`config.mk`:
```
export PLATFORM = asap7
export DESIGN_NAME = point_adder_seq_flat
export DESIGN_NICKNAME = d
export VERILOG_FILES = /design/src/rtl/point_adder_seq_pkg.sv /design/src/rtl/point_adder_seq_if.sv /design/src/rtl/point_adder_seq_mod_mul.sv /design/src/rtl/point_adder_seq.sv /design/src/flat_wrapper.sv
export SDC_FILE = /design/constraint.sdc
export NUM_CORES = 1
export LEC_CHECK = 0
export ABC_AREA = 1
export BUFFER_PORTS_ARGS = -buffer_cell BUFx2_ASAP7_75t_R
export CAP_MARGIN = 0
export CORE_UTILIZATION = 60
export CORNER = WC
export DETAILED_ROUTE_END_ITERATION = 16
export PLACE_DENSITY = 0.85
export SLEW_MARGIN = 10
export SYNTH_ARGS = -nofsm -noshare
export SYNTH_HDL_FRONTEND = slang
export SYNTH_HIERARCHICAL = 1
export SYNTH_MINIMUM_KEEP_SIZE = 0
export SYNTH_SLANG_ARGS = --single-unit
```
`constraint.sdc`:
```
# times in ps, capacitances in fF
create_clock -name clk -period 1027 [get_ports clk]
set_input_delay 154.05 -clock clk [delete_from_list [all_inputs] [get_ports clk]]
set_output_delay 154.05 -clock clk [all_outputs]
set_load 0.5 [all_outputs]
```
`src/rtl/point_adder_seq_pkg.sv`:
```
// Shared definitions for the sequential elliptic-curve point adder.
// Holds the default coordinate width, the default small test curve
// y^2 = x^3 + 2x + 2 over GF(17), and the controller state encoding.
// There are no ports; the package is imported by the interface and modules.

`ifndef DATAWIDTH
`define DATAWIDTH 5
`endif

package point_adder_seq_pkg;

    localparam int DATAWIDTH   = `DATAWIDTH;
    localparam int DEF_MOD_P   = 17;
    localparam int DEF_CURVE_A = 2;
    localparam int DEF_CURVE_B = 2;

    typedef enum logic [3:0] {
        ST_IDLE,
        ST_CLASSIFY,
        ST_NUM,
        ST_DEN,
        ST_INV,
        ST_LAM,
        ST_LSQ,
        ST_RY,
        ST_FIN
    } state_t;

    // Worst-case cycles from the start-capturing edge to done on the full path.
    function automatic int latency_bound(input int width);
        return 8 * width + 16;
    endfunction

endpackage

```
`src/rtl/point_adder_seq_if.sv`:
```
// Request/result bundle of the point adder.
// Handshake: the requester pulses start for one cycle while busy is low; the
// operands are sampled on that edge only.  busy rises on the next cycle and
// falls in the same cycle that done pulses for exactly one cycle.  Rx_out,
// Ry_out and R_inf are valid from done and hold until the next done.
// Signals: start, Px, Py, P_inf, Qx, Qy, Q_inf (requester -> adder);
//          busy, done, Rx_out, Ry_out, R_inf, dbg_state (adder -> requester).

interface point_adder_seq_if #(
    parameter int WIDTH = point_adder_seq_pkg::DATAWIDTH
);
    logic                        start;
    logic [WIDTH-1:0]            Px;
    logic [WIDTH-1:0]            Py;
    logic                        P_inf;
    logic [WIDTH-1:0]            Qx;
    logic [WIDTH-1:0]            Qy;
    logic                        Q_inf;
    logic                        busy;
    logic                        done;
    logic [WIDTH-1:0]            Rx_out;
    logic [WIDTH-1:0]            Ry_out;
    logic                        R_inf;
    point_adder_seq_pkg::state_t dbg_state;

    modport master (
        output start, Px, Py, P_inf, Qx, Qy, Q_inf,
        input  busy, done, Rx_out, Ry_out, R_inf, dbg_state
    );

    modport slave (
        input  start, Px, Py, P_inf, Qx, Qy, Q_inf,
        output busy, done, Rx_out, Ry_out, R_inf, dbg_state
    );
endinterface

```
`src/rtl/point_adder_seq_mod_mul.sv`:
```
// mod_mul_seq: sequential modular multiplier p = a*b mod MOD_P.
// MSB-first shift-add: the edge that sees start loads the operands, then
// WIDTH iteration cycles each double the accumulator and conditionally add a,
// reducing after each step.  done pulses one cycle with p valid.
// Ports: clk, rst (sync, active-high), start, a, b (both < MOD_P), done, p.

module mod_mul_seq #(
    parameter int WIDTH = 5,
    parameter int MOD_P = 17
) (
    input  logic             clk,
    input  logic             rst,
    input  logic             start,
    input  logic [WIDTH-1:0] a,
    input  logic [WIDTH-1:0] b,
    output logic             done,
    output logic [WIDTH-1:0] p
);
    localparam int             CW    = $clog2(WIDTH + 1);
    localparam logic [WIDTH:0] P_EXT = (WIDTH + 1)'(MOD_P);

    logic [WIDTH-1:0] a_r;
    logic [WIDTH-1:0] b_r;
    logic [CW-1:0]    cnt;
    logic             run;
    logic [WIDTH:0]   dbl_v;
    logic [WIDTH:0]   add_v;

    // Both partial sums stay below 2*MOD_P, so one extra bit suffices.
    always_comb begin
        dbl_v = {p, 1'b0};
        if (dbl_v >= P_EXT) dbl_v = dbl_v - P_EXT;
        add_v = dbl_v + (b_r[WIDTH-1] ? {1'b0, a_r} : '0);
        if (add_v >= P_EXT) add_v = add_v - P_EXT;
    end

    always_ff @(posedge clk) begin
        if (rst) begin
            a_r  <= '0;
            b_r  <= '0;
            cnt  <= '0;
            run  <= 1'b0;
            done <= 1'b0;
            p    <= '0;
        end else begin
            done <= 1'b0;
            if (start) begin
                a_r <= a;
                b_r <= b;
                p   <= '0;
                cnt <= CW'(WIDTH);
                run <= 1'b1;
            end else if (run) begin
                p   <= add_v[WIDTH-1:0];
                b_r <= b_r << 1;
                cnt <= cnt - CW'(1);
                if (cnt == CW'(1)) begin
                    run  <= 1'b0;
                    done <= 1'b1;
                end
            end
        end
    end
endmodule

```
`src/rtl/point_adder_seq.sv`:
```
// point_adder_seq: multi-cycle affine point adder R = P + Q on
// y^2 = x^3 + CURVE_A*x + b over GF(MOD_P), with doubling and infinity cases.
// One shared sequential multiplier serves the slope numerator square, the
// slope product, its square and the y product; the inverse is a binary
// extended Euclid run inline in the INV state.
// Ports: clk, rst (sync, active-high), bus (point_adder_seq_if.slave).

module point_adder_seq
    import point_adder_seq_pkg::*;
#(
    parameter int WIDTH   = DATAWIDTH,
    parameter int MOD_P   = DEF_MOD_P,
    parameter int CURVE_A = DEF_CURVE_A
) (
    input  logic             clk,
    input  logic             rst,
    point_adder_seq_if.slave bus
);
    localparam logic [WIDTH:0]   P_EXT = (WIDTH + 1)'(MOD_P);
    localparam logic [WIDTH-1:0] A_RED = WIDTH'(CURVE_A % MOD_P);

    state_t           state;
    logic [WIDTH-1:0] px, py, qx, qy;
    logic             p_inf, q_inf, dbl, inf_w;
    logic [WIDTH-1:0] num, den, lam, rx_w, ry_w;
    logic [WIDTH-1:0] u, v, x1, x2;
    logic             mul_wait, mul_go, mul_done, mul_state;
    logic [WIDTH-1:0] mul_a, mul_b, mul_p;

    function automatic logic [WIDTH-1:0] mod_add(input logic [WIDTH-1:0] a,
                                                 input logic [WIDTH-1:0] b);
        logic [WIDTH:0] s;
        s = {1'b0, a} + {1'b0, b};
        if (s >= P_EXT) s = s - P_EXT;
        return s[WIDTH-1:0];
    endfunction

    function automatic logic [WIDTH-1:0] mod_sub(input logic [WIDTH-1:0] a,
                                                 input logic [WIDTH-1:0] b);
        logic [WIDTH:0] d;
        d = {1'b0, a} - {1'b0, b};
        if (a < b) d = d + P_EXT;
        return d[WIDTH-1:0];
    endfunction

    // x/2 mod p: odd values are made even by adding p before the shift.
    function automatic logic [WIDTH-1:0] mod_half(input logic [WIDTH-1:0] x);
        logic [WIDTH:0] s;
        s = {1'b0, x};
        if (x[0]) s = s + P_EXT;
        return s[WIDTH:1];
    endfunction

    // Multiply operands are chosen by state; a multiply is launched on the
    // first cycle of each multiplying state and consumed when done returns.
    always_comb begin
        mul_state = 1'b0;
        mul_a     = '0;
        mul_b     = '0;
        case (state)
            ST_NUM: begin mul_state = dbl;  mul_a = px;  mul_b = px;  end
            ST_LAM: begin mul_state = 1'b1; mul_a = num; mul_b = den; end
            ST_LSQ: begin mul_state = 1'b1; mul_a = lam; mul_b = lam; end
            ST_RY:  begin mul_state = 1'b1; mul_a = lam; mul_b = mod_sub(px, rx_w); end
            default: ;
        endcase
        mul_go = mul_state && !mul_wait;
    end

    mod_mul_seq #(.WIDTH(WIDTH), .MOD_P(MOD_P)) u_mul (
        .clk   (clk),
        .rst   (rst),
        .start (mul_go),
        .a     (mul_a),
        .b     (mul_b),
        .done  (mul_done),
        .p     (mul_p)
    );

    assign bus.dbg_state = state;

    always_ff @(posedge clk) begin
        if (rst) begin
            state      <= ST_IDLE;
            bus.busy   <= 1'b0;
            bus.done   <= 1'b0;
            bus.Rx_out <= '0;
            bus.Ry_out <= '0;
            bus.R_inf  <= 1'b0;
            {px, py, qx, qy} <= '0;
            {p_inf, q_inf, dbl, inf_w} <= '0;
            {num, den, lam, rx_w, ry_w} <= '0;
            {u, v, x1, x2} <= '0;
            mul_wait   <= 1'b0;
        end else begin
            bus.done <= 1'b0;
            if (mul_go) mul_wait <= 1'b1;
            case (state)
                ST_IDLE: begin
                    if (bus.start) begin
                        px       <= bus.Px;
                        py       <= bus.Py;
                        p_inf    <= bus.P_inf;
                        qx       <= bus.Qx;
                        qy       <= bus.Qy;
                        q_inf    <= bus.Q_inf;
                        dbl      <= 1'b0;
                        inf_w    <= 1'b0;
                        bus.busy <= 1'b1;
                        state    <= ST_CLASSIFY;
                    end
                end
                ST_CLASSIFY: begin
                    if (p_inf) begin
                        inf_w <= q_inf;
                        rx_w  <= q_inf ? '0 : qx;
                        ry_w  <= q_inf ? '0 : qy;
                        state <= ST_FIN;
                    end else if (q_inf) begin
                        rx_w  <= px;
                        ry_w  <= py;
                        state <= ST_FIN;
                    end else if (px == qx && (py != qy || py == '0)) begin
                        // P == -Q, or a point of order two being doubled.
                        inf_w <= 1'b1;
                        rx_w  <= '0;
                        ry_w  <= '0;
                        state <= ST_FIN;
                    end else begin
                        dbl   <= (px == qx);
                        state <= ST_NUM;
                    end
                end
                ST_NUM: begin
                    if (!dbl) begin
                        num   <= mod_sub(qy, py);
                        state <= ST_DEN;
                    end else if (mul_wait && mul_done) begin
                        num      <= mod_add(mod_add(mod_add(mul_p, mul_p), mul_p), A_RED);
                        mul_wait <= 1'b0;
                        state    <= ST_DEN;
                    end
                end
                ST_DEN: begin
                    // Invariants for the inverse: x1*den == u, x2*den == v (mod p).
                    u     <= dbl ? mod_add(py, py) : mod_sub(qx, px);
                    v     <= WIDTH'(MOD_P);
                    x1    <= WIDTH'(1);
                    x2    <= '0;
                    state <= ST_INV;
                end
                ST_INV: begin
                    if (u == WIDTH'(1)) begin
                        den   <= x1;
                        state <= ST_LAM;
                    end else if (v == WIDTH'(1)) begin
                        den   <= x2;
                        state <= ST_LAM;
                    end else if (!u[0]) begin
                        u  <= u >> 1;
                        x1 <= mod_half(x1);
                    end else if (!v[0]) begin
                        v  <= v >> 1;
                        x2 <= mod_half(x2);
                    end else if (u >= v) begin
                        u  <= u - v;
                        x1 <= mod_sub(x1, x2);
                    end else begin
                        v  <= v - u;
                        x2 <= mod_sub(x2, x1);
                    end
                end
                ST_LAM: begin
                    if (mul_wait && mul_done) begin
                        lam      <= mul_p;
                        mul_wait <= 1'b0;
                        state    <= ST_LSQ;
                    end
                end
                ST_LSQ: begin
                    if (mul_wait && mul_done) begin
                        // For doubling qx equals px, so one formula covers both.
                        rx_w     <= mod_sub(mod_sub(mul_p, px), qx);
                        mul_wait <= 1'b0;
                        state    <= ST_RY;
                    end
                end
                ST_RY: begin
                    if (mul_wait && mul_done) begin
                        ry_w     <= mod_sub(mul_p, py);
                        mul_wait <= 1'b0;
                        state    <= ST_FIN;
                    end
                end
                ST_FIN: begin
                    bus.Rx_out <= rx_w;
                    bus.Ry_out <= ry_w;
                    bus.R_inf  <= inf_w;
                    bus.done   <= 1'b1;
                    bus.busy   <= 1'b0;
                    state      <= ST_IDLE;
                end
                default: state <= ST_IDLE;
            endcase
        end
    end
endmodule

```
`src/flat_wrapper.sv`:
```
// flat-port wrapper written by rule: the top's interface ports become plain ports
module point_adder_seq_flat import point_adder_seq_pkg::*;
#(
    parameter int WIDTH   = DATAWIDTH,
    parameter int MOD_P   = DEF_MOD_P,
    parameter int CURVE_A = DEF_CURVE_A
)
  (clk, rst, bus_start, bus_Px, bus_Py, bus_P_inf, bus_Qx, bus_Qy, bus_Q_inf, bus_busy, bus_done, bus_Rx_out, bus_Ry_out, bus_R_inf, bus_dbg_state);
  point_adder_seq_if #(.WIDTH(WIDTH)) bus_i ();
  input  logic clk;
  input  logic rst;
  input wire logic [$bits(bus_i.start)-1:0] bus_start;
  input wire logic [$bits(bus_i.Px)-1:0] bus_Px;
  input wire logic [$bits(bus_i.Py)-1:0] bus_Py;
  input wire logic [$bits(bus_i.P_inf)-1:0] bus_P_inf;
  input wire logic [$bits(bus_i.Qx)-1:0] bus_Qx;
  input wire logic [$bits(bus_i.Qy)-1:0] bus_Qy;
  input wire logic [$bits(bus_i.Q_inf)-1:0] bus_Q_inf;
  output wire logic [$bits(bus_i.busy)-1:0] bus_busy;
  output wire logic [$bits(bus_i.done)-1:0] bus_done;
  output wire logic [$bits(bus_i.Rx_out)-1:0] bus_Rx_out;
  output wire logic [$bits(bus_i.Ry_out)-1:0] bus_Ry_out;
  output wire logic [$bits(bus_i.R_inf)-1:0] bus_R_inf;
  output wire logic [$bits(bus_i.dbg_state)-1:0] bus_dbg_state;
  assign bus_i.start = bus_start;
  assign bus_i.Px = bus_Px;
  assign bus_i.Py = bus_Py;
  assign bus_i.P_inf = bus_P_inf;
  assign bus_i.Qx = bus_Qx;
  assign bus_i.Qy = bus_Qy;
  assign bus_i.Q_inf = bus_Q_inf;
  assign bus_busy = bus_i.busy;
  assign bus_done = bus_i.done;
  assign bus_Rx_out = bus_i.Rx_out;
  assign bus_Ry_out = bus_i.Ry_out;
  assign bus_R_inf = bus_i.R_inf;
  assign bus_dbg_state = bus_i.dbg_state;
  point_adder_seq #(.WIDTH(WIDTH), .MOD_P(MOD_P), .CURVE_A(CURVE_A)) u_core (.clk(clk), .rst(rst), .bus(bus_i));
endmodule
```
`asap7_excerpts/config.mk`:
```
# Excerpt of asap7/config.mk
# The design's config.mk overrides what is set with ?=.
export DONT_USE_CELLS          = *x1p*_ASAP7* *xp*_ASAP7*
export DONT_USE_CELLS          += SDF* ICG*
export IO_PLACER_H             ?= M4
export IO_PLACER_V             ?= M5
export MIN_ROUTING_LAYER       ?= M2
export MIN_CLK_ROUTING_LAYER   ?= M4
export MAX_ROUTING_LAYER       ?= M7
```
`asap7_excerpts/tech.lef`:
```
# Excerpt of asap7/lef/asap7_tech_1x_201209.lef
LAYER M1
  TYPE ROUTING ;
  DIRECTION VERTICAL ;
  PITCH 0.036 ;
  WIDTH 0.018 ;
END M1
LAYER M2
  TYPE ROUTING ;
  DIRECTION HORIZONTAL ;
  WIDTH 0.018 ;
  PITCH 0.045 0.036 ;
END M2
LAYER M3
  TYPE ROUTING ;
  DIRECTION VERTICAL ;
  PITCH 0.036 ;
  WIDTH 0.018 ;
END M3
LAYER M4
  TYPE ROUTING ;
  DIRECTION HORIZONTAL ;
  PITCH 0.048 ;
  WIDTH 0.024 ;
END M4
LAYER M5
  TYPE ROUTING ;
  DIRECTION VERTICAL ;
  PITCH 0.048 ;
  WIDTH 0.024 ;
END M5
LAYER M6
  TYPE ROUTING ;
  DIRECTION HORIZONTAL ;
  PITCH 0.064 ;
  WIDTH 0.032 ;
END M6
LAYER M7
  TYPE ROUTING ;
  DIRECTION VERTICAL ;
  PITCH 0.064 ;
  WIDTH 0.032 ;
  TYPE ROUTING ;
  DIRECTION VERTICAL ;
END M7
# Excerpt of asap7/lef/asap7sc7p5t_28_R_1x_220121a.lef
SITE asap7sc7p5t
  CLASS CORE ;
  SIZE 0.054 BY 0.270 ;
END asap7sc7p5t
```
`asap7_excerpts/setRC.tcl`:
```
# Excerpt of asap7/setRC.tcl
# Resistance in kohm and capacitance in fF, per um of wire. Final timing uses extracted values instead.
set_layer_rc -layer M2 -resistance 4.62311E-02 -capacitance 1.84542E-01
set_layer_rc -layer M3 -resistance 3.63251E-02 -capacitance 1.53955E-01
set_layer_rc -layer M4 -resistance 2.03083E-02 -capacitance 1.89434E-01
set_layer_rc -layer M5 -resistance 1.93005E-02 -capacitance 1.71593E-01
set_layer_rc -layer M6 -resistance 1.18619E-02 -capacitance 1.76146E-01
set_layer_rc -layer M7 -resistance 1.25311E-02 -capacitance 1.47030E-01
set_wire_rc -signal -resistance 3.23151E-02 -capacitance 1.73323E-01
set_wire_rc -clock -resistance 5.13971E-02 -capacitance 1.44549E-01
```
`asap7_excerpts/cells.lib`:
```
/* Parts of the Liberty data used for synthesis and timing (excerpt, values as in the source).
   Cells: for some kinds of gate, the type with the most total area after synthesis (run 1). It also
   covers part of the worst setup path after layout (run 1). Delay tables are given for some arcs of
   that path, cut to the rows and columns near its slews and loads. Where several tables fit an
   arc's edges, the slowest sets its delay; tables that set no delay on this path are left out.
   Units and nominal conditions, the same in each file, are given once. Other cells, attributes and
   tables are omitted. */
/* asap7/lib/NLDM/asap7sc7p5t_AO_RVT_SS_nldm_211120.lib.gz */
library (asap7sc7p5t_AO_RVT_SS_nldm_211120) {
  delay_model : table_lookup;
  capacitive_load_unit (1,ff);
  leakage_power_unit : "1pW";
  time_unit : "1ps";
  voltage_unit : "1V";
  input_threshold_pct_fall : 50;
  input_threshold_pct_rise : 50;
  nom_temperature : 100;
  nom_voltage : 0.63;
  output_threshold_pct_fall : 50;
  output_threshold_pct_rise : 50;
  slew_lower_threshold_pct_fall : 10;
  slew_lower_threshold_pct_rise : 10;
  slew_upper_threshold_pct_fall : 90;
  slew_upper_threshold_pct_rise : 90;
  operating_conditions (PVT_0P63V_100C) {
    process : 1;
    temperature : 100;
    voltage : 0.63;
  }
  lu_table_template (delay_template_7x7_x1) {
    variable_1 : input_net_transition;
    variable_2 : total_output_net_capacitance;
  }
  cell (AOI221x1_ASAP7_75t_R) {
    area : 0.20412;
    pin (Y) {
      direction : output;
      function : "(!A1 * !B1 * !C) + (!A1 * !B2 * !C) + (!A2 * !B1 * !C) + (!A2 * !B2 * !C)";
      timing () {
        related_pin : "B2";
        timing_sense : negative_unate;
        timing_type : combinational;
        when : "(A1 * !A2 * B1 * !C)";
        cell_rise (delay_template_7x7_x1) {
          index_1 ("10, 20, 40");
          index_2 ("0.72, 1.44");
          values ( \
            "21.1696, 28.0516", \
            "23.5953, 30.5028", \
            "27.7901, 35.1495" \
          );
        }
      }
    }
    pin (A1) {
      direction : input;
      capacitance : 0.820883;
    }
    pin (A2) {
      direction : input;
      capacitance : 0.775728;
    }
    pin (B1) {
      direction : input;
      capacitance : 0.822134;
    }
    pin (B2) {
      direction : input;
      capacitance : 0.782233;
    }
    pin (C) {
      direction : input;
      capacitance : 0.816621;
    }
  }
}
/* asap7/lib/NLDM/asap7sc7p5t_INVBUF_RVT_SS_nldm_220122.lib.gz */
library (asap7sc7p5t_INVBUF_RVT_SS_nldm_211120) {
  lu_table_template (delay_template_7x7_x1) {
    variable_1 : input_net_transition;
    variable_2 : total_output_net_capacitance;
  }
  cell (INVx1_ASAP7_75t_R) {
    area : 0.04374;
    leakage_power () {
      value : 707.158;
    }
    pin (Y) {
      direction : output;
      function : "!A";
      timing () {
        related_pin : "A";
        timing_sense : negative_unate;
        timing_type : combinational;
        cell_rise (delay_template_7x7_x1) {
          index_1 ("20, 40");
          index_2 ("5.76, 11.52, 23.04");
          values ( \
            "47.7034, 84.4857, 158.116", \
            "55.3468, 92.0173, 165.379" \
          );
        }
      }
    }
    pin (A) {
      direction : input;
      capacitance : 0.578766;
    }
  }
}
/* asap7/lib/NLDM/asap7sc7p5t_OA_RVT_SS_nldm_211120.lib.gz */
library (asap7sc7p5t_OA_RVT_SS_nldm_211120) {
  lu_table_template (delay_template_7x7_x1) {
    variable_1 : input_net_transition;
    variable_2 : total_output_net_capacitance;
  }
  cell (OA21x2_ASAP7_75t_R) {
    area : 0.10206;
    leakage_power () {
      value : 2495.68;
    }
    pin (Y) {
      direction : output;
      function : "(A1 * B) + (A2 * B)";
    }
    pin (A1) {
      direction : input;
      capacitance : 0.513005;
    }
    pin (A2) {
      direction : input;
      capacitance : 0.542924;
    }
    pin (B) {
      direction : input;
      capacitance : 0.531608;
    }
  }
  cell (OAI21x1_ASAP7_75t_R) {
    area : 0.11664;
    pin (Y) {
      direction : output;
      function : "(!A1 * !A2) + (!B)";
      timing () {
        related_pin : "A2";
        timing_sense : negative_unate;
        timing_type : combinational;
        cell_rise (delay_template_7x7_x1) {
          index_1 ("10, 20, 40");
          index_2 ("2.88, 5.76, 11.52");
          values ( \
            "30.1969, 48.4706, 84.9119", \
            "32.7193, 51.0865, 87.5827", \
            "37.8724, 56.1437, 92.663" \
          );
        }
      }
    }
    pin (A1) {
      direction : input;
      capacitance : 1.02824;
    }
    pin (A2) {
      direction : input;
      capacitance : 0.874367;
    }
    pin (B) {
      direction : input;
      capacitance : 1.16756;
    }
  }
}
/* asap7/lib/NLDM/asap7sc7p5t_SEQ_RVT_SS_nldm_220123.lib */
library (asap7sc7p5t_SEQ_RVT_SS_nldm_220123) {
  cell (DFFHQNx1_ASAP7_75t_R) {
    area : 0.2916;
    leakage_power () {
      value : 3148.24;
    }
    pin (QN) {
      direction : output;
      function : "IQN";
    }
    pin (CLK) {
      direction : input;
      capacitance : 0.446638;
    }
    pin (D) {
      direction : input;
      capacitance : 0.524726;
    }
    ff (IQN,IQNN) {
      clocked_on : "CLK";
      next_state : "!D";
    }
  }
}
/* asap7/lib/NLDM/asap7sc7p5t_SIMPLE_RVT_SS_nldm_211120.lib.gz */
library (asap7sc7p5t_SIMPLE_RVT_SS_nldm_211120) {
  lu_table_template (delay_template_7x7_x1) {
    variable_1 : input_net_transition;
    variable_2 : total_output_net_capacitance;
  }
  cell (AND3x4_ASAP7_75t_R) {
    area : 0.20412;
    pin (Y) {
      direction : output;
      function : "(A * B * C)";
      timing () {
        related_pin : "C";
        timing_sense : positive_unate;
        timing_type : combinational;
        cell_fall (delay_template_7x7_x1) {
          index_1 ("40, 80");
          index_2 ("2.88, 5.76");
          values ( \
            "53.8225, 59.1968", \
            "67.8946, 73.3061" \
          );
        }
      }
    }
    pin (A) {
      direction : input;
      capacitance : 0.929651;
    }
    pin (B) {
      direction : input;
      capacitance : 0.88764;
    }
    pin (C) {
      direction : input;
      capacitance : 0.919501;
    }
  }
  cell (NAND2x1_ASAP7_75t_R) {
    area : 0.08748;
    leakage_power () {
      value : 1019.9;
    }
    pin (Y) {
      direction : output;
      function : "(!A) + (!B)";
    }
    pin (A) {
      direction : input;
      capacitance : 0.924899;
    }
    pin (B) {
      direction : input;
      capacitance : 0.924444;
    }
  }
  cell (XOR2x1_ASAP7_75t_R) {
    area : 0.17496;
    pin (Y) {
      direction : output;
      function : "(A * !B) + (!A * B)";
      timing () {
        related_pin : "A";
        timing_sense : positive_unate;
        timing_type : combinational;
        when : "!B";
        cell_rise (delay_template_7x7_x1) {
          index_1 ("40, 80, 160");
          index_2 ("1.44, 2.88");
          values ( \
            "41.2453, 50.7428", \
            "50.0393, 59.4931", \
            "62.2911, 71.6717" \
          );
        }
      }
    }
    pin (A) {
      direction : input;
      capacitance : 1.40758;
    }
    pin (B) {
      direction : input;
      capacitance : 1.41527;
    }
  }
  cell (XOR2x2_ASAP7_75t_R) {
    area : 0.16038;
    leakage_power () {
      value : 3291.53;
    }
    pin (Y) {
      direction : output;
      function : "(A * !B) + (!A * B)";
    }
    pin (A) {
      direction : input;
      capacitance : 0.847255;
    }
    pin (B) {
      direction : input;
      capacitance : 0.901156;
    }
  }
}
```
Cells and area after synthesis (run 1), for the excerpt's cell types
Instances and area
  DFFHQNx1: count 107, area 31.201 um^2
  OA21x2: count 101, area 10.308 um^2
  NAND2x1: count 98, area 8.573 um^2
  INVx1: count 188, area 8.223 um^2
  XOR2x2: count 51, area 8.179 um^2
  OAI21x1: count 42, area 4.899 um^2
  AOI221x1: count 6, area 1.225 um^2
  AND3x4: count 1, area 0.204 um^2
  XOR2x1: count 1, area 0.175 um^2
  types not in the excerpt (40): count 587, area 63.919 um^2
  total: count 1182, area 136.906 um^2

Worst setup path after layout (run 1), arc by arc
Extracted parasitics: loads include the wires, and delays are computed at the effective capacitance, not at the whole load.
Launch
  path type: register -> register
  launch clock arrival: 99.8 ps
Arcs
  DFFHQNx1: arc CLK to QN, edge in and out rise to fall, wire delay to the input 0.0 ps, input transition 48.6 ps, output load 1.22 fF, cell delay 89.2 ps, output arrival 189.0 ps
  INVx1: arc A to Y, edge in and out fall to rise, wire delay to the input 0.1 ps, input transition 36.8 ps, output load 13.44 fF, cell delay 102.2 ps, output arrival 291.3 ps
  NOR2x1: arc B to Y, edge in and out rise to fall, wire delay to the input 2.2 ps, input transition 204.5 ps, output load 1.36 fF, cell delay 52.4 ps, output arrival 345.9 ps
  AO21x1: arc B to Y, edge in and out fall to fall, wire delay to the input 0.1 ps, input transition 55.1 ps, output load 0.53 fF, cell delay 40.9 ps, output arrival 386.9 ps
  AO21x1: arc A1 to Y, edge in and out fall to fall, wire delay to the input 0.0 ps, input transition 14.5 ps, output load 2.40 fF, cell delay 42.2 ps, output arrival 429.1 ps
  OAI21x1: arc A2 to Y, edge in and out fall to rise, wire delay to the input 0.1 ps, input transition 32.3 ps, output load 7.78 fF, cell delay 66.6 ps, output arrival 495.8 ps
  XOR2x1: arc A to Y, edge in and out rise to rise, wire delay to the input 1.0 ps, input transition 124.5 ps, output load 1.95 fF, cell delay 60.2 ps, output arrival 557.0 ps
  NOR2x1: arc B to Y, edge in and out rise to fall, wire delay to the input 0.1 ps, input transition 50.9 ps, output load 1.46 fF, cell delay 28.5 ps, output arrival 585.6 ps
  FAx1: arc CI to CON, edge in and out fall to rise, wire delay to the input 0.1 ps, input transition 31.4 ps, output load 2.57 fF, cell delay 59.5 ps, output arrival 645.3 ps
  MAJx2: arc C to Y, edge in and out rise to rise, wire delay to the input 0.2 ps, input transition 104.9 ps, output load 1.09 fF, cell delay 53.7 ps, output arrival 699.2 ps
  AOI21x1: arc A2 to Y, edge in and out rise to fall, wire delay to the input 0.1 ps, input transition 19.6 ps, output load 1.56 fF, cell delay 18.4 ps, output arrival 717.7 ps
  FAx1: arc CI to CON, edge in and out fall to rise, wire delay to the input 0.2 ps, input transition 32.9 ps, output load 3.97 fF, cell delay 77.9 ps, output arrival 795.8 ps
  INVx1: arc A to Y, edge in and out rise to fall, wire delay to the input 0.2 ps, input transition 145.7 ps, output load 4.04 fF, cell delay 66.5 ps, output arrival 862.5 ps
  AND3x4: arc C to Y, edge in and out fall to fall, wire delay to the input 0.3 ps, input transition 77.6 ps, output load 1.75 fF, cell delay 64.9 ps, output arrival 927.7 ps
  OR3x1: arc B to Y, edge in and out fall to fall, wire delay to the input 0.2 ps, input transition 17.0 ps, output load 0.94 fF, cell delay 46.6 ps, output arrival 974.5 ps
  AOI221x1: arc B2 to Y, edge in and out fall to rise, wire delay to the input 0.1 ps, input transition 22.0 ps, output load 0.64 fF, cell delay 23.2 ps, output arrival 997.8 ps
At the end point
  data arrival time: 997.9 ps
  data required time: 1107.0 ps
  slack: 109.2 ps

==> results of run 1 <==
-- power by group through the flow --
| stage | logic [mW] | clock network, mW | registers [mW] |
|---|---|---|---|
| floorplan | 0.384 | 0 | 0.157 |
| global placement | 0.405 | 0 | 0.165 |
| detailed placement | 0.409 | 0 | 0.165 |
| CTS | 0.410 | 0.0577 | 0.160 |
| global route | 0.432 | 0.0605 | 0.162 |
| finish | 0.412 | 0.0574 | 0.161 |
-- cell usage after synthesis (14+ instances only) --
cell      instances
AND3x1           28
AO21x1           89
XNOR2x2          16
XOR2x2           51
INVx1           188
DFFHQNx1        107
AND2x2           58
AOI21x1          53
AO221x1          14
AO22x1           18
NOR2x1           82
OR3x1            20
NAND2x1          98
OAI21x1          42
FAx1             24
OA21x2          101
OA211x2          25
NAND3x1          19
BUFx2            51
-- placed cells by master, fill, tap and decap left out, types with 25 or more instances in the layout --
cell type	instances
AND2x2	58
AND3x1	28
AO21x1	89
AOI21x1	53
BUFx2	49
DFFHQNx1	107
INVx1	187
NAND2x1	98
NOR2x1	82
OA211x2	25
OA21x2	101
OAI21x1	42
XOR2x2	51
-- area by class of cell --
cell class | count | area [µm²] | share of cell area, %
multi-input combinational | 806 | 90.6 | 64.6
sequential | 107 | 31.2 | 22.3
inverter | 205 | 9.40 | 6.71
timing repair buffer | 49 | 3.57 | 2.55
tap | 110 | 3.21 | 2.29
clock buffer | 10 | 1.36 | 0.967
clock inverter | 5 | 0.919 | 0.655
-- routing by layer --
metal | up-vias | track usage (%)
M7 | - | 0
M5 | 2 | 1.80
M6 | 0 | 0
M2 | 5276 | 28.4
M4 | 27 | 1.88
M3 | 662 | 20.1
M1 | 3805 | -
-- kinds of logic (layout without fill, tap and decap cells) --
group,count (synthesis),after routing,share of synthesized area [%]
xor+xnor,69,69,8.10
buf+inv,269,269,11.1
flops,107,107,22.8
fa+ha+maj,26,26,3.77
compound gates,374,374,30.3
simple gates,337,337,24.0
-- worst max-delay path, cell delays in order, from the launching register on --
cell,delay [ps]
DFFHQNx1,89
INVx1,102
NOR2x1,52
AO21x1,41
AO21x1,42
OAI21x1,67
XOR2x1,60
NOR2x1,28
FAx1,60
MAJx2,54
AOI21x1,18
FAx1,78
INVx1,66
AND3x4,65
OR3x1,47
AOI221x1,23
-- through the flow --
step / power (mW) / hold WS [ps] / util (%) / instance area, µm² / worst slack (ps)
after CTS: 0.628 / 77.1 / 62.7 / 140 / 119
after floorplan: 0.541 / 86.1 / - / 137 / 121
after detailed placement: 0.574 / 94.5 / 61.7 / 138 / 125
after global placement: 0.570 / 94.4 / 61.7 / 138 / 144
final: 0.630 / 80.0 / 62.7 / 140 / 109
after global routing: 0.654 / 71.4 / 62.7 / 140 / 73.4
-- how the worst min path moves through the flow --
stage | start | endpoint | slack, ps | cells past startpoint
3_5_place_dp | u_core/u_mul/b_r[0] | u_core/u_mul/b_r[0] | 95 | 2
5_1_grt | bus_Q_inf | u_core/q_inf | 71 | 2
3_3_place_gp | u_core/u_mul/b_r[0] | u_core/u_mul/b_r[0] | 94 | 2
2_1_floorplan | u_core/num[4] | u_core/num[4] | 86 | 1
6_report | bus_Q_inf | u_core/q_inf | 80 | 2
4_1_cts | bus_Q_inf | u_core/q_inf | 77 | 2
==> impl_metrics.yaml, run 1 <==
clock_network:
  htree_levels: 3
  postCtsSetupBuffers: 0
  cts_resized: 0
  cts_root_buf: "BUFx4"
  cts_num_sinks: 107
  cts_buffers: 9
  cts_tree: "built"
  clk_pin_slew_ps: 52
  postCtsHoldBufs: 0
  clk_path_buf_depth: 2
  clkLatencyLatePin_ps: 101
power:
  leakagePower_nw: 1820
  internal_power_uw: 356
  p_sw_uw: 272
  vdd.ir_drop.worst_uv: 1640
  clock_power_share_pct: 9.1
  swShare_pct: 43.2
  p_seq_share_pct: 25.5
  comb_power_share_pct: 65.4
  p_per_area_mw_per_mm2: 4490
global_routing:
  grt.overflow.total: 0
  grt_first_pass_wirelength_mm: 4.19
  grt.total_usage_pct: 10.7
  grt_start_max_net_pins: 35
  grt_pass1_vias: 8669
timing:
  hold_viol_final: 0
  setup_viol: 0
  fin_setup_tns_ps: 0
  fin_skew_ps: 8.60
  fin_crit_ps: 918
  slew_headroom_pct: 17.7
  slew_violations: 0
  max_clock_freq_mhz: 1090
  rsz0062_at_grt: "false"
  worstMarginPinSlew_ps: 263
  fin_crit_sh_pct: 89.4
yosys:
  syn-instance-count: 1182
  yosys.area.top_type: "DFFHQNx1"
  syn-num-nets: 1231
  synth-main-ff-cell: "DFFHQNx1"
  synth_seq_area_share_pct: 22.8
  synthArstFlopShare_pct: 0
  ys_ff_latch: 107
  yosys_warnings: 34
  synth.distinct_cells: 49
  syn_area_per_cell_um2: 0.116
  synth_top_area_share_pct: 22.8
  syn_area_um2: 137
  synth.area.top_cells: "DFFHQNx1 (23%), OA21x2 (7.5%), NAND2x1 (6.3%)"
floorplan:
  coreArea_um2: 224
  die_height_um: 17.1
  num_rows: 55
  dieArea_um2: 293
  start_util_pct: 61.2
  ioPinCount: 42
  die_w_um: 17.1
worst_setup_path:
  crit_start: "u_core/u_mul/p[0]"
  r2r-start: "u_core/u_mul/p[0]"
  worstSetupStartpointType: "flip-flop"
  crit_end: "u_core/rx_w[1]"
  path_class: "flip-flop to flip-flop"
  critical_path_required_ps: 1107
  cp.arrival_ps: 998
  end_kind: "flip-flop"
  worstReg2RegEnd: "u_core/rx_w[1]"
  rrSetupSlack_ps: 109
  r2r_cells: 15
  crit_fanout: 11
job:
  drv_cap: 0
place:
  globalplace.congestion: 0.614
  dp.cells: 1277
  hpwl_mm: 2.06
  io_buffers: 41
final_layout:
  drive_gt1_share_pct: 30.1
  n_fill_cell: 1171
  syn_to_final_growth_pct: 2.42
  antennaDiodeCount: 0
  nNetsFinal: 1227
  instances_no_fill: 1292
status:
  status: "finished clean"
drt:
  drtAntennaViolNets: 0
  wl_per_cell_um: 2.00
  dr.pass1.iters: 4
  drt_iter0_markers: 244
  wl_m2_mm: 1.04
  dr_wl_m3_mm: 1.20
  drc: 0
  route.m4.wl_um: 311
  routed_wl_mm: 2.58
  num_vias: 9772
  routed.top_layer: "M6"
  post_drt_via_cell_ratio: 7.56
worst_hold_path:
  hold_class: "input port to flip-flop"
Power figures use the tool's default switching activity.
==> run 2, diff against run 1 <==
==> constraint.sdc (replaced) <==
# times in ps, capacitances in fF
create_clock -name clk -period 1180 [get_ports clk]
set_input_delay 177 -clock clk [delete_from_list [all_inputs] [get_ports clk]]
set_output_delay 177 -clock clk [all_outputs]
set_load 0.5 [all_outputs]
==> run 2 against run 1 <==
Against the previous run:
- sequential share of layout area about the same
- wire length is 0.19% higher
- sequential power shrank 13%
- global-route usage hardly changed
- critical path depth decreased by 1
- via count shrank 0.68%
- critical endpoint unchanged
- flip-flop and latch count unchanged
- clock power shrank 7.3%
- die area stayed put
- total power down 13%
- maximum frequency down 5.8%
==> impl_metrics.yaml, run 2 (synthesis results as in run 1) <==
floorplan:
  start_util_pct: 61.2
  die_w_um: 17.1
  num_rows: 55
  ioPinCount: 42
  die_height_um: 17.1
  coreArea_um2: 224
  dieArea_um2: 293
worst_setup_path:
  cp.arrival_ps: 1054
  crit_fanout: 7
  path_class: "flip-flop to flip-flop"
  crit_end: "u_core/rx_w[1]"
  cpMaxStageDelayCell: "FAx1"
  worstSetupStartpointType: "flip-flop"
  cpLargestDelayFamily: "buffers and inverters"
  cp.depth: 14
  cpMostUsedCell: "INVx1"
  max_stage_delay_ps: 155
  rrSetupSlack_ps: 206
  end_kind: "flip-flop"
  critical_path_required_ps: 1260
  worstPathCellList: "INVx1, INVx2, AO21x1, AO21x1, FAx1, INVx1, NOR3x1, OAI21x1, AOI21x1, FAx1, INVx1, AND3x4, OR3x1, AOI221x1"
  worstReg2RegEnd: "u_core/rx_w[1]"
  r2r-start: "u_core/u_mul/p[1]"
  r2r_cells: 14
  worst-path-buf-inv: 4
  crit_start: "u_core/u_mul/p[1]"
drt:
  wl_per_cell_um: 2.00
  drc: 0
  dr.pass1.iters: 4
  routed_wl_mm: 2.58
  drt_iter0_markers: 221
  drtAntennaViolNets: 0
  num_vias: 9706
  post_drt_via_cell_ratio: 7.52
clock_network:
  cts_buffers: 9
  cts_root_buf: "BUFx4"
  clk_pin_slew_ps: 52
  postCtsSetupBuffers: 0
  cts_resized: 0
  postCtsHoldBufs: 0
  clk_path_buf_depth: 2
  cts_num_sinks: 107
  cts_tree: "built"
  clkLatencyLatePin_ps: 104
  htree_levels: 3
global_routing:
  grt.total_usage_pct: 10.7
  grt_pass1_vias: 8796
  grt_start_max_net_pins: 49
  grt_first_pass_wirelength_mm: 4.20
  grt.overflow.total: 0
power:
  p_per_area_mw_per_mm2: 3920
  power_uw: 550
  vdd.ir_drop.worst_uv: 1590
  leakagePower_nw: 1820
timing:
  worstMarginPinSlew_ps: 264
  slew_violations: 0
  setup_viol: 0
  fin_crit_sh_pct: 82.6
  slew_headroom_pct: 17.7
  fin_setup_tns_ps: 0
  fin_skew_ps: 11.2
  fin_crit_ps: 974
  max_clock_freq_mhz: 1030
  worst_hold_slack_ps: 94.3
  hold_viol_final: 0
  rsz0062_at_grt: "false"
final_layout:
  final_common_cell: "INVx1"
  drive_gt1_share_pct: 30.0
  final_cell_mix: "INVx1 (187), DFFHQNx1 (107), OA21x2 (101), NAND2x1 (98), AO21x1 (89)"
  n_fill_cell: 1165
  nNetsFinal: 1224
  syn_to_final_growth_pct: 2.52
  instances_no_fill: 1290
  antennaDiodeCount: 0
job:
  drv_cap: 0
place:
  hpwl_mm: 2.07
  dp.cells: 1274
  io_buffers: 41
  globalplace.congestion: 0.608
status:
  status: "finished clean"
worst_hold_path:
  hold_class: "flip-flop to flip-flop"
run 2: cell types whose count changed in the layout (fill, tap and decap cells not counted):
cell          before  now
BUFx2             49   46
CKINVDCx5p33       2    1
CKINVDCx8          0    2
INVx6              1    2
INVx3              4    3
run 2: worst min path at each step:
stage | from | endpoint | slack, ps | cells past startpoint
after floorplan | u_core/num[4] | u_core/num[4] | 86 | 1
after detailed placement | u_core/u_mul/b_r[0] | u_core/u_mul/b_r[0] | 95 | 2
after global placement | u_core/u_mul/b_r[0] | u_core/u_mul/b_r[0] | 94 | 2
after CTS | u_core/u_mul/b_r[0] | u_core/u_mul/b_r[0] | 95 | 2
final | u_core/bus.R_inf | u_core/bus.R_inf | 94 | 2
after global routing | bus_Py[0] | u_core/py[0] | 92 | 2
run 2: metrics by stage:
stage               setup WS, ps  area (µm²)  util, %
finish                       206         140     62.7
floorplan                    274         137        -
detailed placement           222         138     61.6
global placement             240         138     61.6
CTS                          210         140     62.7
global route                 165         140     62.7
run 2: final cells by class:
cell class / instances / area [µm²] / area share [%]
tap: 110 / 3.21 / 2.29
inverter: 205 / 9.40 / 6.70
clock inverter: 6 / 1.28 / 0.914
sequential: 107 / 31.2 / 22.2
clock buffer: 10 / 1.36 / 0.966
timing repair buffer: 46 / 3.35 / 2.39
multi-input combinational: 806 / 90.6 / 64.5
run 2: worst reg2reg max path, stage delays in order (launching register included):
cell and delay [ps]:
DFFHQNx1 147, INVx1 89, INVx2 37, AO21x1 36, AO21x1 39, FAx1 155
INVx1 59, NOR3x1 41, OAI21x1 40, AOI21x1 30, FAx1 76, INVx1 65
AND3x4 64, OR3x1 48, AOI221x1 23
run 2: where the power goes:
group,internal [mW],leakage [nW],total (mW),switching [mW]
Clock,0.0210,38.0,0.0532,0.0322
Combinational,0.172,1510,0.357,0.184
Sequential,0.117,279,0.140,0.0230
Total,0.310,1820,0.550,0.239
run 2: per-layer routing:
layer	track usage, %	vias to the layer above	wire [µm]
M6	0	0	0
M5	1.81	0	37
M2	27.2	5215	1010
M4	2.63	34	325
M1	-	3797	-
M3	20.5	660	1210
M7	0	-	0
==> run 3, diff against run 2 <==
--- a/config.mk
+++ b/config.mk
@@ -5,7 +5,7 @@
 export SDC_FILE = /design/constraint.sdc
 export NUM_CORES = 1
 export LEC_CHECK = 0
-export ABC_AREA = 1
+export ABC_AREA = 0
 export BUFFER_PORTS_ARGS = -buffer_cell BUFx2_ASAP7_75t_R
 export CAP_MARGIN = 0
 export CORE_UTILIZATION = 60
==> constraint.sdc (replaced) <==
# times in ps, capacitances in fF
create_clock -name clk -period 970 [get_ports clk]
set_input_delay 145.5 -clock clk [delete_from_list [all_inputs] [get_ports clk]]
set_output_delay 145.5 -clock clk [all_outputs]
set_load 0.5 [all_outputs]
==> run 3 against run 2 <==
Against the previous run:
- maximum frequency grew 6.9%
- global-route usage is 0.16 points higher
- synthesized cell count decreased by 5.8%
- critical path type unchanged
- largest cell class unchanged
- largest power group unchanged
- highest routed layer unchanged
==> impl_metrics.yaml, run 3 <==
timing:
  fin_crit_sh_pct: 94.0
  setup_viol: 0
  worst_slack_ps: 58.5
  worst_hold_slack_ps: 77.9
  slew_headroom_pct: 24.2
  rsz0062_at_grt: "false"
  fin_setup_tns_ps: 0
  worstMarginPinSlew_ps: 242
  max_clock_freq_mhz: 1100
  fin_skew_ps: 7.65
  fin_crit_ps: 912
  hold_viol_final: 0
  slew_violations: 0
yosys:
  synth_seq_area_share_pct: 23.3
  syn-instance-count: 1113
  synth_top_area_share_pct: 23.3
  synthArstFlopShare_pct: 0
  synth_most_common_cell: "INVx1"
  synthTopCellsByCount: "INVx1 (110), DFFHQNx1 (107), NAND2x1 (105)"
  yosys.area.top_type: "DFFHQNx1"
  synth.area.top_cells: "DFFHQNx1 (23%), XNOR2x2 (9.0%), NAND2x1 (6.8%)"
  syn-num-nets: 1162
  ys_ff_latch: 107
  yosys_warnings: 34
  syn_area_per_cell_um2: 0.121
  synth-main-ff-cell: "DFFHQNx1"
  synth.distinct_cells: 47
  syn_area_um2: 134
power:
  p_per_area_mw_per_mm2: 5360
  internal_power_uw: 429
  p_sw_uw: 292
  comb_power_share_pct: 64.2
  power_uw: 723
  clock_power_share_pct: 9.7
  leakagePower_nw: 1750
  swShare_pct: 40.4
  p_seq_share_pct: 26.1
  vdd.ir_drop.worst_uv: 1920
drt:
  drt_iter0_markers: 234
  wl_per_cell_um: 2.18
  dr.pass1.iters: 5
  num_vias: 9528
  post_drt_via_cell_ratio: 8.08
  drc: 0
  drtAntennaViolNets: 0
  routed_wl_mm: 2.57
global_routing:
  grt.total_usage_pct: 10.9
  grt_start_max_net_pins: 35
  grt_pass1_vias: 8396
  grt_first_pass_wirelength_mm: 4.12
  grt.overflow.total: 0
final_layout:
  final_common_cell: "INVx1"
  finish.utilization_pct: 61.0
  n_fill_cell: 1129
  drive_gt1_share_pct: 38.1
  seqCellArea_um2: 31.2
  final_cell_mix: "INVx1 (109), DFFHQNx1 (107), NAND2x1 (105), XNOR2x2 (75), OA211x2 (73)"
  syn_to_final_growth_pct: 0.575
  antennaDiodeCount: 0
  nNetsFinal: 1113
  multi_input_area_um2: 88.6
  finalInstanceArea_um2: 135
  instances_no_fill: 1179
floorplan:
  dieArea_um2: 287
  die_w_um: 17.0
  coreArea_um2: 221
  start_util_pct: 60.6
  die_height_um: 17.0
  ioPinCount: 42
  num_rows: 55
clock_network:
  clk_path_buf_depth: 2
  clkLatencyLatePin_ps: 100
  postCtsSetupBuffers: 0
  cts_buffers: 9
  cts_resized: 0
  postCtsHoldBufs: 0
  clk_pin_slew_ps: 47
  cts_tree: "built"
  cts_num_sinks: 107
  htree_levels: 3
  cts_root_buf: "BUFx4"
place:
  dp_worst_setup_slack_ps: 71.2
  globalplace.congestion: 0.600
  io_buffers: 41
  dp.cells: 1163
  hpwl_mm: 1.98
  place_area_um2: 133
worst_setup_path:
  cp.arrival_ps: 990
  critical_path_required_ps: 1048
  crit_fanout: 10
  path_class: "flip-flop to flip-flop"
  end_kind: "flip-flop"
  worstSetupStartpointType: "flip-flop"
job:
  drv_cap: 0
status:
  status: "finished clean"
worst_hold_path:
  hold_class: "flip-flop to flip-flop"
[run 3: cell count changes after synthesis, moves of 25 or more]
cell	previous run	this run
INVx1	188	110
OA21x2	101	33
XNOR2x2	16	75
BUFx2	51	104
NOR2x1	82	33
OA211x2	25	73
AOI21x1	53	20
XOR2x2	51	19
OAI21x1	42	17
[run 3: cells by family (layout without fill, tap and decap cells)]
kind of cell | Yosys count | after routing | synth area share (%)
buffers and inverters | 237 | 193 | 10.7
XOR/XNOR | 95 | 95 | 11.4
adder cells (fa/ha/maj) | 39 | 39 | 5.12
AO/OA/AOI/OAI | 294 | 294 | 26.4
AND/OR/NAND/NOR | 341 | 341 | 23.2
flip-flops | 107 | 107 | 23.3
[run 3: path summary, 6_finish.rpt]
check	from	end	slack, ps	cells past startpoint
min	u_core/bus.Rx_out[4]	u_core/bus.Rx_out[4]	78	1
max	u_core/u_mul/p[2]	u_core/rx_w[4]	58	16
min reg2reg	u_core/bus.Rx_out[4]	u_core/bus.Rx_out[4]	78	1
max reg2reg	u_core/u_mul/p[2]	u_core/rx_w[4]	58	16
[run 3: metal layers]
| metal | vias up | share of wire, % | track usage, % | wire length, µm |
|---|---|---|---|---|
| M7 | - | 0 | 0 | 0 |
| M6 | 0 | 0 | 0 | 0 |
| M5 | 0 | 1.4 | 1.94 | 35 |
| M4 | 30 | 12 | 2.08 | 321 |
| M3 | 645 | 47 | 20.8 | 1220 |
| M2 | 5211 | 39 | 28.2 | 996 |
| M1 | 3642 | - | - | - |
[run 3: power groups by stage]
stage               sequential [mW]  combinational (mW)  clock [mW]
finish                        0.189               0.464      0.0700
global route                  0.191               0.484      0.0730
CTS                           0.188               0.461      0.0698
detailed placement            0.193               0.460           0
global placement              0.193               0.455           0
floorplan                     0.176               0.448           0
[run 3: critical path: stages, from the launching register on]
cell and delay, ps:
DFFHQNx1 113, INVx1 36, BUFx2 59, NAND2x1 28
AO222x2 69, NAND2x1 37, XOR2x2 50, NOR2x1 20
FAx1 63, OA211x2 83, OR3x1 49, NAND3x1 33
FAx1 117, AND3x1 55, AO21x1 24, OR2x2 27
AO21x1 27
[run 3: layout make-up]
cell class | instances | share of cell area, %
Clock buffer | 14 | 1.55
Clock inverter | 2 | 0.162
Inverter | 121 | 4.06
Multi-Input combinational cell | 769 | 65.7
Sequential cell | 107 | 23.1
Tap cell | 110 | 2.38
Timing Repair Buffer | 56 | 3.03
